### src/rtl/roach_opb_master_access.sv
// roach_opb_master_access: single-outstanding OPB master that turns user requests into OPB transfers
// with errAck/xferAck/retry/timeout/watchdog handling and a one-cycle completion strobe.
`timescale 1ns/1ps
module roach_opb_master_access #(
    parameter int C_OPB_AWIDTH = 32,
    parameter int C_OPB_DWIDTH = 32,
    parameter int C_MAX_RETRY  = 4,
    parameter int C_WATCHDOG   = 255
) (
    input  logic                      OPB_Clk,
    input  logic                      OPB_Rst,
    input  logic                      req_valid,
    output logic                      req_ready,
    input  logic                      req_rnw,
    input  logic [C_OPB_AWIDTH-1:0]   req_addr,
    input  logic [C_OPB_DWIDTH-1:0]   req_data,
    input  logic [C_OPB_DWIDTH/8-1:0] req_be,
    output logic                      rsp_valid,
    output logic [C_OPB_DWIDTH-1:0]   rsp_data,
    output logic [1:0]                rsp_code,
    output logic                      M_request,
    output logic                      M_select,
    output logic                      M_RNW,
    output logic [0:C_OPB_AWIDTH-1]   M_ABus,
    output logic [0:C_OPB_DWIDTH/8-1] M_BE,
    output logic [0:C_OPB_DWIDTH-1]   M_DBus,
    output logic                      M_seqAddr,
    output logic                      M_busLock,
    input  logic                      OPB_MGrant,
    input  logic                      OPB_xferAck,
    input  logic                      OPB_errAck,
    input  logic                      OPB_retry,
    input  logic                      OPB_timeout,
    input  logic [0:C_OPB_DWIDTH-1]   OPB_DBus
);
    typedef enum logic [1:0] {IDLE, REQ, XFER, DONE} state_t;
    state_t                    state_q, state_d;
    logic                      rnw_q, rnw_d;
    logic [C_OPB_AWIDTH-1:0]   addr_q, addr_d;
    logic [C_OPB_DWIDTH-1:0]   data_q, data_d, rdata_q, rdata_d;
    logic [C_OPB_DWIDTH/8-1:0] be_q, be_d;
    logic [3:0]                retry_q, retry_d;
    logic [15:0]               wd_q, wd_d;
    logic [1:0]                code_q, code_d;

    always_comb begin
        state_d = state_q;
        rnw_d   = rnw_q;
        addr_d  = addr_q;
        data_d  = data_q;
        be_d    = be_q;
        retry_d = retry_q;
        wd_d    = wd_q;
        rdata_d = rdata_q;
        code_d  = code_q;
        case (state_q)
            IDLE: if (req_valid) begin
                rnw_d   = req_rnw;
                addr_d  = req_addr;
                data_d  = req_data;
                be_d    = req_be;
                retry_d = '0;
                wd_d    = '0;
                state_d = REQ;
            end
            REQ: if (OPB_MGrant) begin
                wd_d    = '0;
                state_d = XFER;
            end
            XFER: begin
                // Bus range vectors map by position, so numeric value is preserved.
                if (OPB_errAck) begin
                    rdata_d = '0;
                    code_d  = 2'b01;
                    state_d = DONE;
                end else if (OPB_xferAck) begin
                    rdata_d = rnw_q ? OPB_DBus : '0;
                    code_d  = 2'b00;
                    state_d = DONE;
                end else if (OPB_retry) begin
                    retry_d = retry_q + 4'd1;
                    if (retry_d == 4'(C_MAX_RETRY)) begin
                        rdata_d = '0;
                        code_d  = 2'b11;
                        state_d = DONE;
                    end else begin
                        state_d = REQ;
                    end
                end else if (OPB_timeout || wd_q == 16'(C_WATCHDOG - 1)) begin
                    rdata_d = '0;
                    code_d  = 2'b10;
                    state_d = DONE;
                end else begin
                    wd_d = wd_q + 16'd1;
                end
            end
            default: state_d = IDLE;
        endcase
    end

    always_ff @(posedge OPB_Clk) begin
        if (OPB_Rst) begin
            state_q <= IDLE;
            rnw_q   <= 1'b0;
            addr_q  <= '0;
            data_q  <= '0;
            be_q    <= '0;
            retry_q <= '0;
            wd_q    <= '0;
            rdata_q <= '0;
            code_q  <= '0;
        end else begin
            state_q <= state_d;
            rnw_q   <= rnw_d;
            addr_q  <= addr_d;
            data_q  <= data_d;
            be_q    <= be_d;
            retry_q <= retry_d;
            wd_q    <= wd_d;
            rdata_q <= rdata_d;
            code_q  <= code_d;
        end
    end

    always_comb begin
        req_ready = state_q == IDLE;
        rsp_valid = state_q == DONE;
        M_request = state_q == REQ;
        M_select  = state_q == XFER;
        M_RNW     = M_select & rnw_q;
        M_ABus    = M_select ? addr_q : '0;
        M_BE      = M_select ? be_q : '0;
        M_DBus    = (M_select && !rnw_q) ? data_q : '0;
        M_seqAddr = 1'b0;
        M_busLock = 1'b0;
        rsp_data  = rdata_q;
        rsp_code  = code_q;
    end
endmodule

### config.mk
export PLATFORM = ihp-sg13g2
export DESIGN_NAME = roach_opb_master_access
export DESIGN_NICKNAME = d
export VERILOG_FILES = /design/src/rtl/roach_opb_master_access.sv
export SDC_FILE = /design/constraint.sdc
export NUM_CORES = 1
export LEC_CHECK = 0
export BUFFER_PORTS_ARGS = -buffer_cell sg13g2_buf_2
export CAP_MARGIN = 20
export CORE_MARGIN = 20
export CORE_UTILIZATION = 35
export CTS_BUF_LIST = sg13g2_buf_8
export CTS_CLUSTER_SIZE = 4
export DETAILED_ROUTE_END_ITERATION = 8
export GPL_TIMING_DRIVEN = 1
export MAX_ROUTING_LAYER = Metal4
export PLACE_DENSITY_LB_ADDON = 0.15
export SLEW_MARGIN = 20
export SYNTH_ARGS = -nofsm -noshare
export SYNTH_HDL_FRONTEND = slang
export SYNTH_SLANG_ARGS = --single-unit
### constraint.sdc
create_clock -name OPB_Clk -period 1.4 [get_ports OPB_Clk]
set_input_delay 0.07 -clock OPB_Clk [delete_from_list [all_inputs] [get_ports OPB_Clk]]
set_output_delay 0.07 -clock OPB_Clk [all_outputs]
set_load 0.01 [all_outputs]
==> results of run 1 <==
report_power, final:
group	internal, mW	switching, mW	total, mW
logic	0.427	0.454	0.881
registers	5.07	0.0601	5.13
clock network	2.56	1.18	3.74
synthesized netlist by cell type:
library cell	n	share of area
inv_1	16	0.0073
dfrbpq_1	125	0.52
nor3_1	7	0.0053
nor4_2	2	0.0037
buf_1	41	0.025
buf_4	5	0.0061
and2_1	109	0.083
xor2_1	1	0.0012
mux2_2	3	0.0050
and4_1	4	0.0049
or2_1	2	0.0015
nand3_1	13	0.0099
buf_16	4	0.015
and3_1	2	0.0021
nor2b_1	35	0.027
a221oi_1	9	0.011
buf_8	1	0.0020
tielo	1	0.00061
a22oi_1	7	0.0064
o21ai_1	15	0.011
nor3_2	2	0.0027
nor2b_2	1	0.0011
nor4_1	2	0.0018
a21oi_1	83	0.063
or4_1	7	0.0086
or3_1	1	0.0011
tiehi	1	0.00061
a21oi_2	1	0.0012
and2_2	1	0.00092
mux2_1	29	0.044
nand4_1	4	0.0037
nand2b_2	1	0.0012
nand2_2	1	0.00092
buf_2	8	0.0061
nor2_1	19	0.012
nand2b_1	3	0.0023
nand3b_1	3	0.0032
nand2_1	160	0.098
a21o_1	1	0.0011
nor2_2	2	0.0018
cell type report:
cell class | count | area (um2) | share of cell area
multi-input combinational | 530 | 5010 | 0.290
tie | 127 | 922 | 0.0533
timing repair buffer | 383 | 3960 | 0.229
inverter | 16 | 88.9 | 0.00514
sequential | 125 | 6130 | 0.355
clock inverter | 3 | 16.3 | 0.000945
clock buffer | 49 | 1160 | 0.0669
registers in the layout (all words and copies together), names as in the netlist:
name	cells
addr_q	32
data_q	32
rsp_data	32
wd_q	16
be_q	4
retry_q	4
rsp_code	2
state_q	2
rnw_q	1
metal layers:
layer   vias to the layer above  share of wire
Metal5                        -              0
Metal4                        0          0.025
Metal3                       68           0.44
Metal2                     2688           0.54
Metal1                     3380              -
tightest hold or removal path, cell delays in order:
cell and delay (ps):
buf_2 60, and2_1 60, mux2_1 100
cell usage in the layout (no fill, tap or decap), types with 2 or more instances in the layout:
| cell type | n |
|---|---|
| nand2b_2 | 2 |
| nand3b_1 | 3 |
| a221oi_1 | 9 |
| nand4_1 | 4 |
| nor2b_1 | 35 |
| or4_1 | 7 |
| and4_1 | 4 |
| and3_1 | 2 |
| dfrbpq_2 | 3 |
| dfrbpq_1 | 122 |
| nor2_2 | 3 |
| dlygate4sd3_1 | 71 |
| nand2_1 | 160 |
| a21oi_1 | 83 |
| nor4_1 | 2 |
| mux2_1 | 29 |
| inv_1 | 18 |
| a22oi_1 | 7 |
| buf_8 | 52 |
| nor2_1 | 18 |
| o21ai_1 | 15 |
| nor4_2 | 2 |
| buf_2 | 226 |
| nand3_1 | 13 |
| mux2_2 | 3 |
| buf_4 | 11 |
| and2_1 | 109 |
| or2_1 | 2 |
| buf_1 | 72 |
| tiehi | 125 |
| tielo | 2 |
| nor3_1 | 7 |
| nor3_2 | 2 |
| nand2b_1 | 2 |
kinds of logic after synthesis:
family                    share of synthesized area
AOI/OAI and AO/OA                            0.0945
xor gates and xnor gates                    0.00122
buffers and inverters                        0.0619
DFF                                           0.516
muxes                                        0.0493
other                                       0.00122
and+or+nand+nor                               0.276
what timing repair did:
| action | in CTS | in global routing |
|---|---|---|
| hold buffers | 70 | 1 |
| hold endpoints to repair | 70 | 1 |
| resized for setup | 10 | 13 |
| setup buffers | 0 | 1 |
| setup endpoints to repair | 51 | 69 |
| pin swaps | 0 | 2 |
worst paths after layout:
check,to,cells after the start,start
setup / recovery,wd_q[11]$_SDFFE_PP0P_,5,wd_q[3]$_SDFFE_PP0P_
hold / removal,rsp_data[4]$_SDFFE_PP0P_,3,OPB_DBus[27]
setup reg to reg,wd_q[11]$_SDFFE_PP0P_,5,wd_q[3]$_SDFFE_PP0P_
hold reg to reg,addr_q[13]$_SDFFE_PP0P_,2,addr_q[13]$_SDFFE_PP0P_
metrics by stage:
stage / hold slack (ps) / total power, mW
2_1_floorplan: 176 / 5.60
3_3_place_gp: 241 / 5.91
3_5_place_dp: 246 / 5.91
4_1_cts: 6.19 / 9.81
5_1_grt: 1.97 / 10.1
6_report: 28.9 / 9.75
==> run_results.csv, run 1 <==
group,metric,value,unit
synthesis,ys_seq_area_frac,0.516,
grt,grtUsagemetal3,0.124,
final_layout,stdcell_area,17300,um2
placement,placed_cell_area,14900,um2
route,finalWirelength,29200,um
pwr,p_leak,1100,nW
final_layout,fillCellCount,1972,
outcome,outcome,"finished, violations left",
clock_tree,worstSkewPairLatency,300,ps
placement,port_buffers,215,
placement,dpl.cell_count,1109,
floorplan,dieArea,50300,um2
setup_path,start_kind,"flop",
grt,grt_util_metal4,0.000523,
sta,clock_skew,3.79,ps
final_layout,diodes,0,
grt,grt_pass1_wl,45400,um
clock_tree,cts_buffers,49,
outcome,violations,"fanout limit",
final_layout,fin_cells,1233,
sta,finalHoldViolCount,0,
floorplan,die_x,224,um
setup_path,critical_path_class,"flop to flop",
pwr,vdd_ir_drop_max,24.6,mV
clock_tree,clkTransAtPathRegs,20,ps
setup_path,cp.required,1570,ps
grt,grt_use_metal2,0.196,
route,drc,0,
sta,period_needed,1290,ps
final_layout,fin_util,0.518,
grt,grt_max_degree,17,
setup_path,crit_family,"simple AND/OR/NAND/NOR gates",
route,viasPerCell,4.98,
synthesis,syn-instance-count,732,
setup_path,cp_max_fo,8,
placement,place_ws,83.0,ps
sta,relSlewSlack,0.835,
setup_path,slowest_stage,"o21ai_1",
floorplan,die_h,224,um
synthesis,synth_cell_types,40,
synthesis,ys_seq_elements,125,
synthesis,synth.avg_cell_area,16.2,um2
route,drt-metal2-wl,15700,um
grt,antenna_found_initial,0,
route,drt_iter0_markers,269,
placement,hpwl,22800,um
final_layout,layout.nets,1341,
floorplan,io_pins,218,
grt,grt_pass1_vias,6804,
floorplan,coreArea,33400,um2
route,wl_metal3,12800,um
clock_tree,cts_root_buf,"buf_8",
sta,slew_violations,0,
clock_tree,clockBufferDepth,3,
sta,drv_fanout,1,
route,wl_per_cell,23.7,um
sta,rsz0062_at_grt,"false",
setup_path,arrival,1460,ps
floorplan,rows,48,
clock_tree,cts.sinks,125,
clock_tree,cts_tree,"built",
synthesis,yosysWarnings,1,
sta,max_freq,777,MHz
final_layout,drive_gt1_frac,0.251,
grt,grt_usage,0.108,
route,drt_first_pass_iters,4,
route,vias,6136,
floorplan,initial_core_util,0.356,
setup_path,endpoint_kind,"flop",
worst_hold_path,hold_path_class,"input pin to flop",
grt,top_usage_layer,"Metal2",
synthesis,synth.cell_area,11900,um2
setup_path,r2r_slack,110,ps
pwr,power_density,564,nW/um2
sta,min_period_over_period,0.919,
floorplan,taps,0,
setup_path,path_cells,"nor2b_2, nand4_1, o21ai_1, or4_1, nand3_1",
sta,finalWorstSetupSlack,113,ps
sta,setup_viol,0,
job,cap_viol_max_count,0,
grt,grt-ovfl-total,0,
route,wl_metal4,737,um
final_layout,area_growth,45.6,%
placement,place_congestion,0.714,
sta,final.setup.tns,0,ps
sta,tightest_slew,413,ps
setup_path,path_buf_inv,0,
clock_tree,htreeDepth,5,
route,drtAntennaViolNets,0,
setup_path,critPathMaxStageDelay,390,ps
Power figures use the tool's default switching activity.
==> run 2, diff against run 1 <==
--- a/config.mk
+++ b/config.mk
@@ -7,11 +7,14 @@
 export LEC_CHECK = 0
 export BUFFER_PORTS_ARGS = -buffer_cell sg13g2_buf_2
 export CAP_MARGIN = 20
+export CELL_PAD_IN_SITES_DETAIL_PLACEMENT = 1
+export CELL_PAD_IN_SITES_GLOBAL_PLACEMENT = 1
 export CORE_MARGIN = 20
 export CORE_UTILIZATION = 35
 export CTS_BUF_LIST = sg13g2_buf_8
 export CTS_CLUSTER_SIZE = 4
 export DETAILED_ROUTE_END_ITERATION = 8
+export GPL_ROUTABILITY_DRIVEN = 1
 export GPL_TIMING_DRIVEN = 1
 export MAX_ROUTING_LAYER = Metal4
 export PLACE_DENSITY_LB_ADDON = 0.15
==> constraint.sdc (replaced) <==
create_clock -name OPB_Clk -period 1.4 [get_ports OPB_Clk]
set_input_delay 0.07 -clock OPB_Clk [delete_from_list [all_inputs] [get_ports OPB_Clk]]
set_output_delay 0.07 -clock OPB_Clk [all_outputs]
set_load 0.1 [all_outputs]
==> run 2 against run 1 <==
The flow still finishes with violations (fanout limit). Wire length is 13% higher. Critical path depth is 2 higher. Cell area is 16% higher. First-iteration DRC count is 4.8% lower. Utilization is 8.2 points higher. Flip-flop and latch count stayed put. Global-route usage is 1.2 points higher. Total power is 3.2% higher. Largest power group unchanged.
==> run_results.csv, run 2 (synthesized netlist as in run 1, its figures left out) <==
group,metric,value,unit
grt,grt_usage,0.120,
route,viasPerCell,5.11,
placement,port_buffers,215,
floorplan,dieArea,50300,um2
sta,clock_skew,6.18,ps
clock_tree,worstSkewPairLatency,300,ps
floorplan,taps,0,
floorplan,rows,48,
pwr,seqPwrFrac,0.509,
floorplan,initial_core_util,0.356,
pwr,swShare,0.190,
route,drt_iter0_markers,256,
setup_path,path_cells,"nand2b_2, buf_1, nor2_2, buf_2, buf_8, and2_1, buf_16",
sta,slew_violations,0,
clock_tree,cts.sinks,125,
clock_tree,cts_tree,"built",
clock_tree,cts_buffers,49,
clock_tree,cts_root_buf,"buf_8",
sta,period_needed,1320,ps
floorplan,coreArea,33400,um2
sta,tightest_slew,359,ps
grt,antenna_found_initial,0,
final_layout,multiInputGateArea,5110,um2
pwr,switching_power,1.91,mW
job,cap_viol_max_count,0,
grt,grt_max_degree,17,
route,vias,6388,
pwr,internal_power,8.16,mW
final_layout,layout.nets,1359,
pwr,comb_power_share,0.116,
route,finalWirelength,32800,um
route,drc,0,
floorplan,die_h,224,um
sta,drv_fanout,1,
floorplan,die_x,224,um
setup_path,path_buf_inv,4,
clock_tree,clkTransAtPathRegs,20,ps
final_layout,diodes,0,
sta,rsz0062_at_grt,"true",
placement,place_congestion,0.722,
outcome,outcome,"finished, violations left",
floorplan,io_pins,218,
pwr,power_density,502,nW/um2
setup_path,cp.required,1330,ps
pwr,p_leak,927,nW
setup_path,critical_path_class,"flop to output port",
grt,grt_pass1_wl,50400,um
setup_path,critPathMaxStageDelay,170,ps
route,drt_first_pass_iters,4,
sta,hold_slack,29.3,ps
setup_path,cp_max_fo,8,
setup_path,crit_family,"buffers and inverters",
sta,final.setup.tns,0,ps
pwr,vdd_ir_drop_max,9.32,mV
setup_path,arrival,1250,ps
setup_path,start_kind,"flop",
route,drtAntennaViolNets,0,
final_layout,fillCellCount,2110,
sta,min_period_over_period,0.940,
grt,grt-ovfl-total,0,
clock_tree,htreeDepth,5,
setup_path,endpoint_kind,"output port",
sta,relSlewSlack,0.857,
sta,finalHoldViolCount,0,
outcome,violations,"fanout limit",
worst_hold_path,hold_path_class,"input pin to flop",
final_layout,drive_gt1_frac,0.285,
route,wl_per_cell,26.2,um
clock_tree,clockBufferDepth,3,
setup_path,slowest_stage,"dfrbpq_1",
grt,grt_pass1_vias,7119,
placement,hpwl,25200,um
sta,max_freq,760,MHz
final_layout,area_growth,68.7,%
final_layout,final_common_cell,"buf_2",
final_layout,regArea,6120,um2
pwr,clkPwrFrac,0.375,
sta,setup_viol,0,
final_layout,final_cell_mix,"buf_2, nand2_1, dfrbpq_1, tiehi, a21oi_1",
-- run 2: path summary, 6_finish.rpt --
check | start | end | slack, ps | depth (start not counted)
worst max register to register | wd_q[3]$_SDFFE_PP0P_ | rsp_data[27]$_SDFFE_PP0P_ | 90 | 7
worst min-delay path | OPB_DBus[26] | rsp_data[5]$_SDFFE_PP0P_ | 30 | 3
worst min register to register | data_q[24]$_SDFFE_PP0P_ | data_q[24]$_SDFFE_PP0P_ | 290 | 2
worst max-delay path | state_q[0]$_SDFFE_PP0P_ | M_DBus[1] | 80 | 7
-- run 2: per-layer routing --
metal,track usage,routed length [um],vias to the layer above
Metal5,-,0,-
Metal4,0.000871,485,0
Metal3,0.133,13700,70
Metal2,0.223,18600,2890
Metal1,-,-,3428
-- run 2: stage by stage --
step                power, mW  std cells  instance area [um2]  setup slack (ps)   util
finish                   10.1       1251                20000              84.6  0.601
global route             10.4       1251                20000             -21.4  0.601
CTS                      10.1       1242                19800              1.28  0.593
detailed placement       6.15       1107                17200              48.0  0.517
global placement         6.13       1107                17200              92.7  0.517
floorplan                5.74        857                12800             -1.22      -
-- run 2: cell type report --
| class | instances | share of cell area |
|---|---|---|
| clock inverter | 3 | 0.000815 |
| multi-input combinational | 530 | 0.255 |
| timing repair buffer | 401 | 0.330 |
| tie | 127 | 0.0460 |
| clock buffer | 49 | 0.0577 |
| sequential | 125 | 0.306 |
| inverter | 16 | 0.00444 |
-- run 2: worst min-delay path, stage by stage --
cell,delay [ps]
buf_2,60
and2_1,60
mux2_1,100
-- run 2: power by group through the flow --
stage / logic (mW) / clock network (mW) / registers, mW
floorplan: 0.585 / 0 / 5.16
global placement: 0.978 / 0 / 5.16
detailed placement: 0.995 / 0 / 5.16
CTS: 1.15 / 3.85 / 5.12
global route: 1.28 / 4.04 / 5.13
finish: 1.17 / 3.77 / 5.12
-- run 2: repair_timing --
| item | CTS | global route |
|---|---|---|
| setup buffers | 3 | 8 |
| pin swaps | 0 | 7 |
| setup endpoints to repair | 58 | 94 |
| hold endpoints to repair | 80 | 1 |
| resized for setup | 12 | 56 |
| hold buffers | 80 | 1 |
==> run 3, diff against run 2 <==
--- a/config.mk
+++ b/config.mk
@@ -10,7 +10,7 @@
 export CELL_PAD_IN_SITES_DETAIL_PLACEMENT = 1
 export CELL_PAD_IN_SITES_GLOBAL_PLACEMENT = 1
 export CORE_MARGIN = 20
-export CORE_UTILIZATION = 35
+export CORE_UTILIZATION = 42
 export CTS_BUF_LIST = sg13g2_buf_8
 export CTS_CLUSTER_SIZE = 4
 export DETAILED_ROUTE_END_ITERATION = 8
==> run 3 against run 2 <==
The run still ends with fanout limit unresolved. Cell area shrank 0.74%. Clock power grew 5%. Count of clock-buffer cells in the layout did not move. Largest cell class unchanged.
==> run_results.csv, run 3 (synthesized netlist as in run 1, its figures left out) <==
group,metric,value,unit
setup_path,critPathMaxStageDelay,230,ps
clock_tree,htreeDepth,5,
placement,hpwl,26100,um
pwr,internal_power,8.16,mW
pwr,swShare,0.215,
floorplan,initial_core_util,0.435,
clock_tree,cts_root_buf,"buf_8",
setup_path,path_cells,"nor2b_2, nand4_1, o21ai_1, nand2_2, buf_8, buf_4, mux2_1",
route,drt_iter0_markers,698,
final_layout,diodes,0,
clock_tree,clkTransAtPathRegs,30,ps
grt,grt_usage,0.186,
route,drt_first_pass_iters,5,
pwr,clkPwrFrac,0.380,
route,viasPerCell,6.12,
sta,slew_violations,0,
sta,relSlewSlack,0.847,
final_layout,fillCellCount,1585,
final_layout,fin_util,0.728,
clock_tree,clockBufferDepth,3,
sta,final.setup.tns,0,ps
job,cap_viol_max_count,0,
outcome,violations,"fanout limit",
route,wl_per_cell,38.2,um
final_layout,area_growth,67.4,%
route,finalWirelength,47500,um
pwr,vdd_ir_drop_max,11.5,mV
sta,max_freq,720,MHz
sta,drv_fanout,1,
clock_tree,worstSkewPairLatency,310,ps
placement,dpl.cell_count,1106,
final_layout,final_common_cell,"buf_2",
route,drc,0,
route,wl_metal4,2910,um
sta,period_needed,1390,ps
route,vias,7608,
setup_path,crit_family,"simple AND/OR/NAND/NOR gates",
placement,port_buffers,215,
grt,grt_max_degree,17,
pwr,comb_power_share,0.124,
floorplan,dieArea,43300,um2
final_layout,stdcell_area,19900,um2
placement,placed_cell_area,17100,um2
setup_path,endpoint_kind,"flop",
final_layout,fin_cells,1244,
final_layout,final_cell_mix,"buf_2, nand2_1, tiehi",
placement,place_congestion,0.734,
floorplan,coreArea,27300,um2
route,drtAntennaViolNets,0,
sta,rsz0062_at_grt,"true",
route,drt-metal2-wl,27200,um
pwr,p_leak,552,nW
setup_path,cp.required,1580,ps
sta,clock_skew,6.14,ps
setup_path,slowest_stage,"dfrbpq_1",
pwr,power_density,523,nW/um2
sta,min_period_over_period,0.993,
route,wl_metal3,17400,um
floorplan,die_x,208,um
setup_path,arrival,1570,ps
floorplan,io_pins,218,
final_layout,drive_gt1_frac,0.297,
grt,grt_pass1_vias,7650,
floorplan,rows,43,
final_layout,multiInputGateArea,5100,um2
clock_tree,cts_tree,"built",
pwr,seqPwrFrac,0.495,
final_layout,layout.nets,1352,
setup_path,path_buf_inv,2,
setup_path,critical_path_class,"flop to flop",
sta,setup_viol,0,
sta,tightest_slew,383,ps
floorplan,taps,0,
final_layout,regArea,6130,um2
setup_path,cp_max_fo,8,
setup_path,start_kind,"flop",
outcome,outcome,"finished, violations left",
pwr,switching_power,2.23,mW
pwr,total_power,10.4,mW
grt,grt-ovfl-total,0,
sta,finalHoldViolCount,0,
grt,grt_pass1_wl,63700,um
floorplan,die_h,208,um
clock_tree,cts_buffers,49,
grt,antenna_found_initial,0,
clock_tree,cts.sinks,125,
worst_hold_path,hold_path_class,"input pin to flop",
## run 3: metrics by stage
step | hold slack (ps) | setup slack, ps
after CTS | 5.96 | -4.99
after floorplan | 176 | -1.22
final | 23.6 | 10.2
after detailed placement | 245 | 29.2
after global routing | 2.66 | -46.0
after global placement | 242 | 56.8
## run 3: tightest hold or removal path: stages
cell and delay [ps]:
buf_2 60, and2_1 60, mux2_1 100
## run 3: metal layers
metal	global-route usage	part of all wire
Metal3	0.179	0.37
Metal5	-	0
Metal4	0.00568	0.061
Metal2	0.376	0.57
## run 3: what timing repair did
action / 4_1_cts / 5_1_grt
endpoints found under the setup margin: 59 / 128
endpoints found under the hold margin: 69 / 0
hold buffers: 69 / 0
resized for setup: 34 / 53
pin swaps: 1 / 13
setup buffers: 6 / 11
## run 3: area by class of cell
cell class / instances / share of cell area
timing repair buffer: 394 / 0.325
sequential: 125 / 0.308
multi-input combinational: 530 / 0.257
clock buffer: 49 / 0.0581
tie: 127 / 0.0464
inverter: 16 / 0.00447
clock inverter: 3 / 0.000821
## run 3: worst paths after layout
| path | cells past startpoint | start | slack (ps) | to |
|---|---|---|---|---|
| worst min-delay path | 3 | OPB_DBus[25] | 20 | rsp_data[6]$_SDFFE_PP0P_ |
| worst max register to register | 7 | wd_q[3]$_SDFFE_PP0P_ | 10 | rsp_data[17]$_SDFFE_PP0P_ |
| worst max-delay path | 7 | wd_q[3]$_SDFFE_PP0P_ | 10 | rsp_data[17]$_SDFFE_PP0P_ |
| worst min register to register | 2 | be_q[3]$_SDFFE_PP0P_ | 300 | be_q[3]$_SDFFE_PP0P_ |
## run 3: power by group through the flow
| stage | registers [mW] | logic, mW | clock network [mW] |
|---|---|---|---|
| 6_report | 5.15 | 1.29 | 3.95 |
| 5_1_grt | 5.16 | 1.37 | 4.10 |
| 4_1_cts | 5.13 | 1.13 | 3.82 |
| 3_5_place_dp | 5.16 | 0.990 | 0 |
| 3_3_place_gp | 5.16 | 0.967 | 0 |
| 2_1_floorplan | 5.16 | 0.585 | 0 |
